`src/rtl/uart_rx_cfg.sv`:
```
// Runtime-configurable UART receiver: 3-sample mid-bit majority vote, parity/framing/break
// detection, and a small receive FIFO with ready/valid output and sticky overrun.
module uart_rx_cfg #(
  parameter int unsigned max_data_bits_p = 9,
  parameter int unsigned clk_div_width_p = 16,
  parameter int unsigned fifo_els_p      = 4
) (
  input  logic                       clk_i,
  input  logic                       reset_i,
  input  logic                       rx_i,
  input  logic [clk_div_width_p-1:0] cfg_clk_per_bit_i,
  input  logic [3:0]                 cfg_data_bits_i,
  input  logic                       cfg_parity_en_i,
  input  logic                       cfg_parity_odd_i,
  input  logic                       cfg_two_stop_i,
  output logic                       rx_v_o,
  output logic [max_data_bits_p-1:0] rx_o,
  output logic                       rx_parity_error_o,
  output logic                       rx_frame_error_o,
  input  logic                       rx_ready_and_i,
  output logic                       rx_break_o,
  output logic                       overrun_o,
  input  logic                       overrun_clr_i,
  output logic                       busy_o
);

  localparam int unsigned DataW  = max_data_bits_p;
  localparam int unsigned DivW   = clk_div_width_p;
  localparam int unsigned PtrW   = (fifo_els_p > 1) ? $clog2(fifo_els_p) : 1;
  localparam int unsigned CntW   = $clog2(fifo_els_p + 1);
  localparam int unsigned EntryW = DataW + 2;

  typedef enum logic [2:0] {
    StIdle,
    StStart,
    StData,
    StParity,
    StStop,
    StWaitHigh
  } state_e;

  state_e            state_q;
  logic              rx_s1_q, rx_s2_q, rx_prev_q;
  logic [DivW-1:0]   cnt_q;
  logic [DivW-1:0]   cfg_div_q;
  logic [3:0]        cfg_bits_q;
  logic              cfg_par_en_q, cfg_odd_q, cfg_two_q;
  logic [3:0]        bit_idx_q;
  logic [DataW-1:0]  data_q;
  logic              par_q;
  logic              ferr_q;
  logic              stop_idx_q;
  logic [1:0]        smp_q;
  logic              break_q;

  logic [EntryW-1:0] mem_q [fifo_els_p];
  logic [PtrW-1:0]   wr_ptr_q, rd_ptr_q;
  logic [CntW-1:0]   count_q;
  logic              overrun_q;

  logic [DivW-1:0]   mid;
  logic              wrap, vote_pt, vote, is_last_stop, is_break;
  logic              push_en, do_push, pop, full, perr;
  logic [EntryW-1:0] push_entry, head;

  always_comb begin
    mid          = cfg_div_q >> 1;
    wrap         = (cnt_q == cfg_div_q - 1'b1);
    vote_pt      = (cnt_q == mid + 1'b1);
    vote         = (smp_q[0] & smp_q[1]) | (smp_q[0] & rx_s2_q) | (smp_q[1] & rx_s2_q);
    is_last_stop = stop_idx_q | ~cfg_two_q;
    // Break is judged on the first stop bit only; the second one is never waited for.
    is_break     = (data_q == '0) && (!cfg_par_en_q || !par_q) && !vote && !stop_idx_q;
    push_en      = (state_q == StStop) && vote_pt && !is_break && is_last_stop;
    perr         = cfg_par_en_q & ((^data_q) ^ par_q ^ cfg_odd_q);
    push_entry   = {perr, ferr_q | ~vote, data_q};
    full         = (count_q == CntW'(fifo_els_p));
    pop          = rx_v_o & rx_ready_and_i;
    // A full FIFO still accepts a push when the head is leaving in the same cycle.
    do_push      = push_en & (~full | pop);
    head         = mem_q[rd_ptr_q];
  end

  assign rx_v_o            = (count_q != '0);
  assign rx_o              = rx_v_o ? head[DataW-1:0] : '0;
  assign rx_frame_error_o  = rx_v_o & head[DataW];
  assign rx_parity_error_o = rx_v_o & head[DataW+1];
  assign rx_break_o        = break_q;
  assign overrun_o         = overrun_q;
  assign busy_o            = (state_q != StIdle);

  always_ff @(posedge clk_i) begin
    if (reset_i) begin
      rx_s1_q      <= 1'b1;
      rx_s2_q      <= 1'b1;
      rx_prev_q    <= 1'b1;
      state_q      <= StIdle;
      cnt_q        <= '0;
      cfg_div_q    <= '0;
      cfg_bits_q   <= '0;
      cfg_par_en_q <= 1'b0;
      cfg_odd_q    <= 1'b0;
      cfg_two_q    <= 1'b0;
      bit_idx_q    <= '0;
      data_q       <= '0;
      par_q        <= 1'b0;
      ferr_q       <= 1'b0;
      stop_idx_q   <= 1'b0;
      smp_q        <= '0;
      break_q      <= 1'b0;
    end else begin
      rx_s1_q   <= rx_i;
      rx_s2_q   <= rx_s1_q;
      rx_prev_q <= rx_s2_q;
      break_q   <= 1'b0;
      if (state_q inside {StStart, StData, StParity, StStop}) begin
        cnt_q <= wrap ? '0 : cnt_q + 1'b1;
        if (cnt_q == mid - 1'b1) smp_q[0] <= rx_s2_q;
        if (cnt_q == mid)        smp_q[1] <= rx_s2_q;
      end
      // Vote-point exits are written after wrap handling so they win at the minimum divisor.
      unique case (state_q)
        StIdle: begin
          if (rx_prev_q && !rx_s2_q) begin
            state_q      <= StStart;
            cnt_q        <= '0;
            cfg_div_q    <= cfg_clk_per_bit_i;
            cfg_bits_q   <= cfg_data_bits_i;
            cfg_par_en_q <= cfg_parity_en_i;
            cfg_odd_q    <= cfg_parity_odd_i;
            cfg_two_q    <= cfg_two_stop_i;
            bit_idx_q    <= '0;
            data_q       <= '0;
            par_q        <= 1'b0;
            ferr_q       <= 1'b0;
            stop_idx_q   <= 1'b0;
          end
        end
        StStart: begin
          if (wrap) state_q <= StData;
          if (vote_pt && vote) state_q <= StIdle;
        end
        StData: begin
          if (vote_pt && vote) data_q <= data_q | (DataW'(1) << bit_idx_q);
          if (wrap) begin
            if (bit_idx_q == cfg_bits_q - 4'd1) begin
              state_q <= cfg_par_en_q ? StParity : StStop;
            end else begin
              bit_idx_q <= bit_idx_q + 4'd1;
            end
          end
        end
        StParity: begin
          if (vote_pt) par_q <= vote;
          if (wrap) state_q <= StStop;
        end
        StStop: begin
          if (wrap) stop_idx_q <= 1'b1;
          if (vote_pt) begin
            if (is_break) begin
              break_q <= 1'b1;
              state_q <= StWaitHigh;
            end else if (is_last_stop) begin
              state_q <= vote ? StIdle : StWaitHigh;
            end else begin
              ferr_q <= ferr_q | ~vote;
            end
          end
        end
        StWaitHigh: begin
          if (rx_s2_q) state_q <= StIdle;
        end
        default: state_q <= StIdle;
      endcase
    end
  end

  always_ff @(posedge clk_i) begin
    if (do_push) mem_q[wr_ptr_q] <= push_entry;
  end

  always_ff @(posedge clk_i) begin
    if (reset_i) begin
      wr_ptr_q  <= '0;
      rd_ptr_q  <= '0;
      count_q   <= '0;
      overrun_q <= 1'b0;
    end else begin
      if (do_push) begin
        wr_ptr_q <= (wr_ptr_q == PtrW'(fifo_els_p - 1)) ? '0 : wr_ptr_q + 1'b1;
      end
      if (pop) begin
        rd_ptr_q <= (rd_ptr_q == PtrW'(fifo_els_p - 1)) ? '0 : rd_ptr_q + 1'b1;
      end
      unique case ({do_push, pop})
        2'b10:   count_q <= count_q + 1'b1;
        2'b01:   count_q <= count_q - 1'b1;
        default: count_q <= count_q;
      endcase
      if (push_en && full && !pop) begin
        overrun_q <= 1'b1;
      end else if (overrun_clr_i) begin
        overrun_q <= 1'b0;
      end
    end
  end

endmodule

```
`config.mk`:
```
export PLATFORM = ihp-sg13g2
export DESIGN_NAME = uart_rx_cfg
export DESIGN_NICKNAME = d
export VERILOG_FILES = /design/src/rtl/uart_rx_cfg.sv
export SDC_FILE = /design/constraint.sdc
export NUM_CORES = 1
export LEC_CHECK = 0
export BUFFER_PORTS_ARGS = -buffer_cell sg13g2_buf_2
export CAP_MARGIN = 40
export CORE_UTILIZATION = 54
export CTS_CLUSTER_DIAMETER = 80
export DETAILED_ROUTE_END_ITERATION = 10
export GPL_ROUTABILITY_DRIVEN = 0
export PLACE_DENSITY = 0.73
export SLEW_MARGIN = 25
export SYNTH_ARGS = -nofsm -noshare
export SYNTH_HDL_FRONTEND = slang
export SYNTH_SLANG_ARGS = --single-unit
```
`constraint.sdc`:
```
create_clock -name clk_i -period 3 [get_ports clk_i]
set_clock_uncertainty 0.05 [all_clocks]
set_input_delay 0.6 -clock clk_i [delete_from_list [all_inputs] [get_ports clk_i]]
set_output_delay 0.6 -clock clk_i [all_outputs]
set_load 0.05 [all_outputs]
```
==> metrics.md, run 1 <==
| Metric | Value |
|---|---|
| Status | `finished with violations` |
| Violated checks | `fanout limit` |
| Post-Layout Cell Count | `1063` |
| Via/cell ratio | `6.02` |
| DIE AREA | `38600 sq um` |
| Worst path required time | `3.20 ns` |
| CTS tree | `built` |
| CTS Sinks | `118` |
| Row count | `42` |
| Synthesis-stage register bit count | `118` |
| Average wire per standard cell | `24.9 microns` |
| DRC viols | `0` |
| P&R area growth vs syn | `16.3%` |
| Metal2 GRT Util | `23.9%` |
| Final Cycle Share | `87.4%` |
| Worst-path clk slew | `0.03 ns` |
| Yosys top cell area share | `41.1%` |
| Synth area leaders | `dfrbpq_1, mux2_1, nand2_1` |
| Max-fanout violation count | `1` |
| Die height | `196 microns` |
| Metal4 Resource Use GR | `0.253%` |
| Synthesized instance count | `882` |
| Register area share after synthesis | `41.1%` |
| Root buffer cell | `buf_8` |
| RSZ-0062 raised after global routing | `no` |
| Pwr dens | `311 nW/um^2` |
| Resized cells post-CTS | `0` |
| Core region area | `25500 sq um` |
| Fmax | `0.381 GHz` |
| Number of setup buffers added after CTS | `0` |
| Reg-to-reg slack, setup | `0.38 ns` |
| Final instance area | `16400 sq um` |
| WS Path Type | `reg2reg` |
| I/O Buffers | `42` |
| Mean Syn Cell Area | `15.9 sq um` |
| CP Capture Type | `flop` |
| Vias in the first global route | `6615` |
| CP arrival | `2.82 ns` |
| Synth area leader | `dfrbpq_1` |
| Antenna violations before repair | `0` |
| Max Fanout on Critical Path | `8` |
| DRT Pass-1 Iters | `4` |
| Max clock buf depth | `3` |
| Final net count | `1083` |
| CP endpoint | `mem_q[2][4]$_DFFE_PP_` |
| IR drop worst, VDD | `8.13 mV` |
| Area after DPL | `14800 sq um` |
| Total GRT Usage | `9.38%` |
| Post-DP HPWL | `19600 microns` |
| GR peak layer | `Metal2` |
| Setup TNS | `0 ns` |
| Worst-Margin Slew | `0.410 ns` |
| Largest net degree at the start of global routing | `17` |
| Total of max-cap violations | `0` |
| Crit Reg-Reg Endpoint | `mem_q[2][4]$_DFFE_PP_` |
| R2R Path Start | `cfg_div_q[1]$_SDFFE_PP0P_` |
| Starting Density | `55.1%` |
| Final hold vios | `0` |
| Post-route ant nets | `0` |
| Vias | `6400` |
| Min-Delay Path Class | `reg2reg` |
| Die width | `196 microns` |
| Minimum clock period | `2.62 ns` |
| Hold buffers post-CTS | `0` |
| N_taps | `0` |
| Share of layout cells above drive strength 1 | `10.4%` |
| Worst-Skew Late Latency | `0.37 ns` |
| Final WL | `26500 microns` |
| Worst reg2reg path depth | `11` |
| Critical path origin | `cfg_div_q[1]$_SDFFE_PP0P_` |
| Lkg Pwr | `662 nW` |
| I/O pin count | `43` |
| Htree depth | `5` |
| GR Layer Usage Metal3 | `14.4%` |
| TritonCTS Buffers | `49` |
| Initial drt markers | `415` |
| Global-route wire length before repair | `42500 microns` |
| Cell variety after synth | `35` |
| Antenna cell count | `0` |
| Rel. slew slack | `83.7%` |
| Dpl cells | `1004` |
| Remaining Overflow, GRT | `0` |
| Final setup viols | `0` |
| Max Slew Vio Count | `0` |
| Synth Warn # | `1` |
| Mapped cell area | `14100 sq um` |
| Startpoint class of the critical path | `flop` |
## worst min path at each step
stage                         from             endpoint  slack [ns]  depth (start not counted)
2_1_floorplan  ferr_q$_SDFFE_PP0P_  ferr_q$_SDFFE_PP0P_        0.21                          2
5_1_grt         rx_s1_q$_SDFF_PP1_   rx_s2_q$_SDFF_PP1_        0.25                          1
3_3_place_gp    rx_s1_q$_SDFF_PP1_   rx_s2_q$_SDFF_PP1_        0.22                          1
6_report        rx_s1_q$_SDFF_PP1_   rx_s2_q$_SDFF_PP1_        0.24                          1
4_1_cts        ferr_q$_SDFFE_PP0P_  ferr_q$_SDFFE_PP0P_        0.24                          2
3_5_place_dp    rx_s1_q$_SDFF_PP1_   rx_s2_q$_SDFF_PP1_        0.23                          1
## area by class of cell
cell class              instances  area (sq um)
repair buffers                 97           780
clock buffers                  49          1500
fillers                      1306          9170
tie cells                     118           856
multi-input cells             640          7210
inverters                      31           169
flip-flops and latches        118          5780
clock inverters                10          54.4
## report_power, final
group          internal (W)  switching (W)
clock               0.00159       0.000647
combinational      0.000230       0.000381
sequential          0.00220      0.0000452
## stage by stage
stage	worst slack, ns	hold slack [ns]	power (W)	utilization (%)
floorplan	1.04	0.209	0.00274	-
global placement	0.524	0.220	0.00285	58.0
detailed placement	0.461	0.231	0.00286	58.0
CTS	0.433	0.240	0.00510	64.1
global route	0.236	0.245	0.00527	64.1
finish	0.377	0.238	0.00509	64.1
## critical path, cell delays in order, from the launching register on
cell and delay, ns:
dfrbpq_1 0.22, buf_1 0.15, nand3_1 0.27, buf_1 0.18
nor4_1 0.28, nand2_1 0.11, a22oi_1 0.19, nand2_1 0.16
nor4_1 0.24, and2_1 0.19, buf_1 0.25, mux2_1 0.22
## cells in the final DEF, fill, tap and decap left out, drive strengths merged, types with 10 or more instances in the layout
master,n
a21o,10
a21oi,46
a221oi,12
a22oi,12
and2,31
and4,10
buf,146
dfrbpq,118
inv,41
mux2,60
mux4,11
nand2,87
nand2b,28
nand3,34
nand3b,11
nand4,23
nor2,65
nor2b,26
nor3,24
nor4,24
o21ai,39
or2,11
tiehi,118
xnor2,40
xor2,19
## per-layer routing
layer / wire length, microns / share of wire (%)
Metal3: 11500 / 43
Metal4: 1010 / 3.8
Metal5: 30 / 0.11
Metal2: 14000 / 53
## cell families after synthesis
kind of cell           count (synthesis)  share of synthesized area [%]
XOR/XNOR                              59                           6.09
multiplexers                          71                           10.7
other                                  1                         0.0516
AND/OR/NAND/NOR                      391                           25.9
flip-flops                           118                           41.1
AO/OA/AOI/OAI                        119                           8.55
buffers and inverters                123                           7.55
## sequential cells by signal, summed over array words and instances, names as in the netlist, named ones only
register	count
mem_q	44
cfg_div_q	16
cnt_q	16
data_q	9
bit_idx_q	4
cfg_bits_q	4
count_q	3
state_q	3
rd_ptr_q	2
smp_q	2
wr_ptr_q	2
cfg_odd_q	1
cfg_par_en_q	1
cfg_two_q	1
ferr_q	1
overrun_o	1
par_q	1
rx_break_o	1
rx_prev_q	1
rx_s1_q	1
rx_s2_q	1
stop_idx_q	1
## synthesized netlist by cell type
library cell	count
buf_8	2
nor3_2	4
mux4_1	11
nand2_1	87
nand2b_1	28
xor2_1	19
or4_1	4
nand4_1	23
nand3b_1	11
a21oi_1	46
and2_1	31
buf_4	17
buf_1	55
and4_1	10
a22oi_1	12
buf_16	1
buf_2	17
mux2_1	60
dfrbpq_1	118
or3_1	9
a21o_1	10
a221oi_1	12
inv_1	31
nand3_1	34
nor2_1	54
nor2b_1	26
o21ai_1	39
xnor2_1	40
nor4_1	19
tiehi	1
and3_1	4
nor4_2	5
nor3_1	20
or2_1	11
nor2_2	11
Power figures use the tool's default switching activity.
==> inputs of run 2 (changes only) <==
==> constraint.sdc (replaced) <==
create_clock -name clk_i -period 3.2 [get_ports clk_i]
set_clock_uncertainty 0.05 [all_clocks]
set_input_delay 0.64 -clock clk_i [delete_from_list [all_inputs] [get_ports clk_i]]
set_output_delay 0.64 -clock clk_i [all_outputs]
set_load 0.05 [all_outputs]
==> metrics.md, run 2 (same netlist as run 1, synthesis figures left out) <==
| Metric | Value |
|---|---|
| Fmax | `0.385 GHz` |
| I/O pin count | `43` |
| Cell repeated most along the worst path | `nor4_2` |
| DR top layer | `Metal5` |
| N_taps | `0` |
| Violated checks | `fanout limit` |
| Setup TNS | `0 ns` |
| Final net count | `1082` |
| Top flop regs | `mem_q x44, cfg_div_q x16, cnt_q x16` |
| Htree depth | `5` |
| Die width | `196 microns` |
| Share of layout cells above drive strength 1 | `10.5%` |
| Max Slew Vio Count | `0` |
| Lkg Pwr | `668 nW` |
| DRT Pass-1 Iters | `4` |
| Global-route wire length before repair | `41200 microns` |
| P&R area growth vs syn | `16.3%` |
| Slowest CP cell | `nor4_2` |
| Starting Density | `55.1%` |
| WHS | `0.229 ns` |
| WL Metal4 | `854 microns` |
| RSZ-0062 raised after global routing | `no` |
| Remaining Overflow, GRT | `0` |
| Number of setup buffers added after CTS | `0` |
| Minimum clock period | `2.60 ns` |
| I/O Buffers | `42` |
| Max clock buf depth | `3` |
| Rel. slew slack | `83.1%` |
| CP Capture Type | `flop` |
| Vias | `6308` |
| CTS tree | `built` |
| Final hold vios | `0` |
| Die height | `196 microns` |
| Average wire per standard cell | `23.9 microns` |
| Largest net degree at the start of global routing | `17` |
| WP buf/inv | `2` |
| Worst path required time | `3.40 ns` |
| DRC viols | `0` |
| Routed Metal2 length | `13100 microns` |
| CTS Sinks | `118` |
| Root buffer cell | `buf_8` |
| IR drop worst, VDD | `4.43 mV` |
| Min-Delay Path Class | `reg2reg` |
| Total GRT Usage | `8.99%` |
| WL Metal3 | `11400 microns` |
| Initial drt markers | `282` |
| Final WL | `25300 microns` |
| Post-DP HPWL | `19300 microns` |
| Vias in the first global route | `6564` |
| Worst-Skew Late Latency | `0.37 ns` |
| Hold buffers post-CTS | `0` |
| WS Path Type | `reg2reg` |
| Post-route ant nets | `0` |
| Total of max-cap violations | `0` |
| Row count | `42` |
| Max-fanout violation count | `1` |
| Commonest non-fill, non-tap cells in the layout | `dfrbpq_1, tiehi, nand2_1, mux2_1` |
| Final setup viols | `0` |
| Status | `finished with violations` |
| Startpoint class of the critical path | `flop` |
| DIE AREA | `38600 sq um` |
| Pwr dens | `291 nW/um^2` |
| Reg with most FFs | `mem_q` |
| Resized cells post-CTS | `0` |
| Core region area | `25500 sq um` |
| Antenna violations before repair | `0` |
| Cell Chain, Critical Path | `buf_1 -> nand3_1 -> nor4_2 -> mux2_1 -> nor4_2 -> nand4_1 -> nor4_2 -> and2_1 -> buf_1 -> mux2_1` |
| Worst-Margin Slew | `0.425 ns` |
| Via/cell ratio | `5.94` |
| Slowest stage delay, CP | `0.34 ns` |
| Antenna cell count | `0` |
| Final Cycle Share | `81.3%` |
| CP arrival | `2.80 ns` |
| Max Fanout on Critical Path | `8` |
| CP delay by family, top | `simple AND/OR/NAND/NOR gates` |
| Worst-path clk slew | `0.02 ns` |
| Max FFs per register | `44` |
| TritonCTS Buffers | `49` |
[run 2: cell count changes in the layout (fill, tap and decap cells not counted), sizes merged]
cell  before  now
buf      146  145
[run 2: final timing paths]
| path | slack [ns] | end | from | cells past startpoint |
|---|---|---|---|---|
| min | 0.23 | rx_s2_q$_SDFF_PP1_ | rx_s1_q$_SDFF_PP1_ | 1 |
| max reg2reg | 0.60 | mem_q[1][7]$_DFFE_PP_ | cfg_div_q[3]$_SDFFE_PP0P_ | 10 |
| max | 0.60 | mem_q[1][7]$_DFFE_PP_ | cfg_div_q[3]$_SDFFE_PP0P_ | 10 |
| min reg2reg | 0.23 | rx_s2_q$_SDFF_PP1_ | rx_s1_q$_SDFF_PP1_ | 1 |
[run 2: metrics by stage]
stage / utilization [%] / area [sq um] / worst slack (ns) / std cells / power (W)
6_report: 64.0 / 16300 / 0.599 / 1062 / 0.00476
2_1_floorplan: - / 14900 / 1.24 / 999 / 0.00257
3_5_place_dp: 57.9 / 14800 / 0.639 / 1003 / 0.00268
5_1_grt: 64.0 / 16300 / 0.382 / 1062 / 0.00493
4_1_cts: 64.0 / 16300 / 0.641 / 1062 / 0.00476
3_3_place_gp: 57.9 / 14800 / 0.733 / 1003 / 0.00267
[run 2: where the power goes]
part           switching, W  total, W  internal [W]
sequential        0.0000406   0.00210       0.00206
combinational      0.000359  0.000575      0.000215
clock              0.000591   0.00208       0.00149
[run 2: final cells by class]
| class | count | area (sq um) |
|---|---|---|
| Fill cell | 1289 | 9180 |
| Multi-Input combinational cell | 640 | 7210 |
| Sequential cell | 118 | 5780 |
| Clock buffer | 49 | 1500 |
| Tie cell | 118 | 856 |
| Timing Repair Buffer | 96 | 773 |
| Inverter | 31 | 169 |
| Clock inverter | 10 | 54.4 |
[run 2: metal layers]
metal   GRT usage (%)  up-vias
Metal5              0        -
Metal3           14.5      124
Metal1              -     3365
Metal2           22.1     2813
Metal4          0.173        6
==> inputs of run 3 (changes only) <==
--- a/config.mk
+++ b/config.mk
@@ -11,7 +11,7 @@
 export CTS_CLUSTER_DIAMETER = 80
 export DETAILED_ROUTE_END_ITERATION = 10
 export GPL_ROUTABILITY_DRIVEN = 0
-export PLACE_DENSITY = 0.73
+export PLACE_DENSITY = 0.76
 export SLEW_MARGIN = 25
 export SYNTH_ARGS = -nofsm -noshare
 export SYNTH_HDL_FRONTEND = slang
==> constraint.sdc (replaced) <==
create_clock -name clk_i -period 2.3 [get_ports clk_i]
set_clock_uncertainty 0.05 [all_clocks]
set_input_delay 0.46 -clock clk_i [delete_from_list [all_inputs] [get_ports clk_i]]
set_output_delay 0.46 -clock clk_i [all_outputs]
set_load 0.05 [all_outputs]
==> metrics.md, run 3 (same netlist as run 1, synthesis figures left out) <==
| Metric | Value |
|---|---|
| Largest net degree at the start of global routing | `17` |
| CTS tree | `built` |
| CP Capture Type | `flop` |
| I/O Buffers | `42` |
| Minimum clock period | `2.20 ns` |
| Antenna cell count | `0` |
| WL Metal3 | `11900 microns` |
| Core region area | `25500 sq um` |
| TritonCTS Buffers | `49` |
| IR drop worst, VDD | `16.2 mV` |
| DRT Pass-1 Iters | `4` |
| Share of layout cells above drive strength 1 | `12.5%` |
| Slowest CP cell | `dfrbpq_1` |
| Top flop regs | `mem_q x44, cfg_div_q x16, cnt_q x16` |
| CP delay by family, top | `simple AND/OR/NAND/NOR gates` |
| Crit path depth | `9` |
| WL Metal4 | `1240 microns` |
| Routed Metal2 length | `13800 microns` |
| Reg with most FFs | `mem_q` |
| Worst-path clk slew | `0.02 ns` |
| Antenna violations before repair | `0` |
| Post-DP HPWL | `20000 microns` |
| Worst reg2reg path depth | `9` |
| Die width | `196 microns` |
| Hold Crit Depth | `2` |
| Total of max-cap violations | `0` |
| Fmax | `0.454 GHz` |
| Vias | `6647` |
| Final Cycle Share | `95.8%` |
| Cell Chain, Critical Path | `nand4_1 -> nor4_2 -> mux2_1 -> nor4_2 -> nand4_1 -> nor4_2 -> and2_2 -> buf_4 -> mux2_1` |
| Worst path required time | `2.50 ns` |
| Total GRT Usage | `9.48%` |
| Commonest non-fill, non-tap cells in the layout | `tiehi, dfrbpq_1, buf_1, nand2_1, mux2_1` |
| Remaining Overflow, GRT | `0` |
| Most common cell after layout, fill and taps aside | `tiehi` |
| Row count | `42` |
| R2R Path Start | `cfg_div_q[10]$_SDFFE_PP0P_` |
| Final instance area | `16900 sq um` |
| Min-Delay Path Class | `in2reg` |
| RSZ-0062 raised after global routing | `yes` |
| Slowest stage delay, CP | `0.29 ns` |
| Starting Density | `55.1%` |
| Dpl cells | `1034` |
| Root buffer cell | `buf_8` |
| I/O pin count | `43` |
| Area after DPL | `15100 sq um` |
| Post-route ant nets | `0` |
| Final setup viols | `0` |
| Cell repeated most along the worst path | `nor4_2` |
| Beginning of the worst hold path | `rx_i` |
| Worst-Margin Slew | `0.398 ns` |
| Critical path origin | `cfg_div_q[10]$_SDFFE_PP0P_` |
| DIE AREA | `38600 sq um` |
| Crit Reg-Reg Endpoint | `mem_q[1][0]$_DFFE_PP_` |
| Global-route wire length before repair | `43300 microns` |
| Final WL | `27000 microns` |
| WS Path Type | `reg2reg` |
| Max clock buf depth | `3` |
| CTS Sinks | `118` |
| P&R area growth vs syn | `20.1%` |
| DRC viols | `0` |
| Worst-Skew Late Latency | `0.38 ns` |
| Startpoint class of the critical path | `flop` |
| Hold buffers post-CTS | `0` |
| Max Slew Vio Count | `0` |
| Final hold vios | `0` |
| Lkg Pwr | `635 nW` |
| Max-fanout violation count | `1` |
| Die height | `196 microns` |
| Htree depth | `5` |
| Final net count | `1133` |
| Average wire per standard cell | `24.2 microns` |
| Via/cell ratio | `5.97` |
| Violated checks | `fanout limit` |
| CP arrival | `2.40 ns` |
| Filler instances | `1295` |
| Vias in the first global route | `6862` |
| CP endpoint | `mem_q[1][0]$_DFFE_PP_` |
| Reg-to-reg slack, setup | `0.1 ns` |
| Max FFs per register | `44` |
| N_taps | `0` |
| WP buf/inv | `1` |
| Rel. slew slack | `84.1%` |
| Initial drt markers | `408` |
| Final core occ | `66.1%` |
| Post-Layout Cell Count | `1113` |
| Max Fanout on Critical Path | `8` |
| Pwr dens | `397 nW/um^2` |
| Status | `finished with violations` |
| WHS | `0.199 ns` |
-- run 3: cell count changes in the layout (fill, tap and decap cells not counted), sizes merged --
cell,previous run,this run
buf,145,196
-- run 3: area by class of cell --
cell class              instances  area (sq um)  share of cell area (%)
clock inverters                10          54.4                   0.322
multi-input cells             640          7270                    43.1
repair buffers                147          1240                    7.36
flip-flops and latches        118          5780                    34.3
inverters                      31           169                    1.00
clock buffers                  49          1500                    8.91
tie cells                     118           856                    5.07
-- run 3: through the flow --
stage               setup TNS [ns]  setup WS (ns)  total power (W)
finish                           0         0.0961          0.00670
global route                -0.335        -0.0535          0.00695
CTS                              0         0.0379          0.00666
detailed placement          -0.396        -0.0542          0.00375
global placement           -0.0842        -0.0139          0.00374
floorplan                        0          0.339          0.00358
-- run 3: timing repair --
action | 4_1_cts | 5_1_grt
endpoints found under the setup margin | 15 | 76
pin swaps | 1 | 15
setup buffers | 1 | 19
endpoints found under the hold margin | 0 | 0
gates resized for setup | 2 | 13
-- run 3: how the worst min path moves through the flow --
stage                                      to  slack [ns]
floorplan                 ferr_q$_SDFFE_PP0P_        0.21
global placement           rx_s2_q$_SDFF_PP1_        0.22
detailed placement         rx_s2_q$_SDFF_PP1_        0.22
CTS                 cfg_div_q[7]$_SDFFE_PP0P_        0.19
global route               rx_s1_q$_SDFF_PP1_        0.14
finish                     rx_s1_q$_SDFF_PP1_        0.20
-- run 3: layer usage --
metal / vias to the layer above / track usage (%) / part of all wire (%)
Metal1: 3474 / - / -
Metal3: 205 / 15.3 / 44
Metal4: 10 / 0.207 / 4.6
Metal5: - / 0 / 0.16
Metal2: 2958 / 23.3 / 51
-- run 3: power by group --
part / switching (W) / internal, W
combinational: 0.000542 / 0.000351
clock: 0.000817 / 0.00207
sequential: 0.0000526 / 0.00287
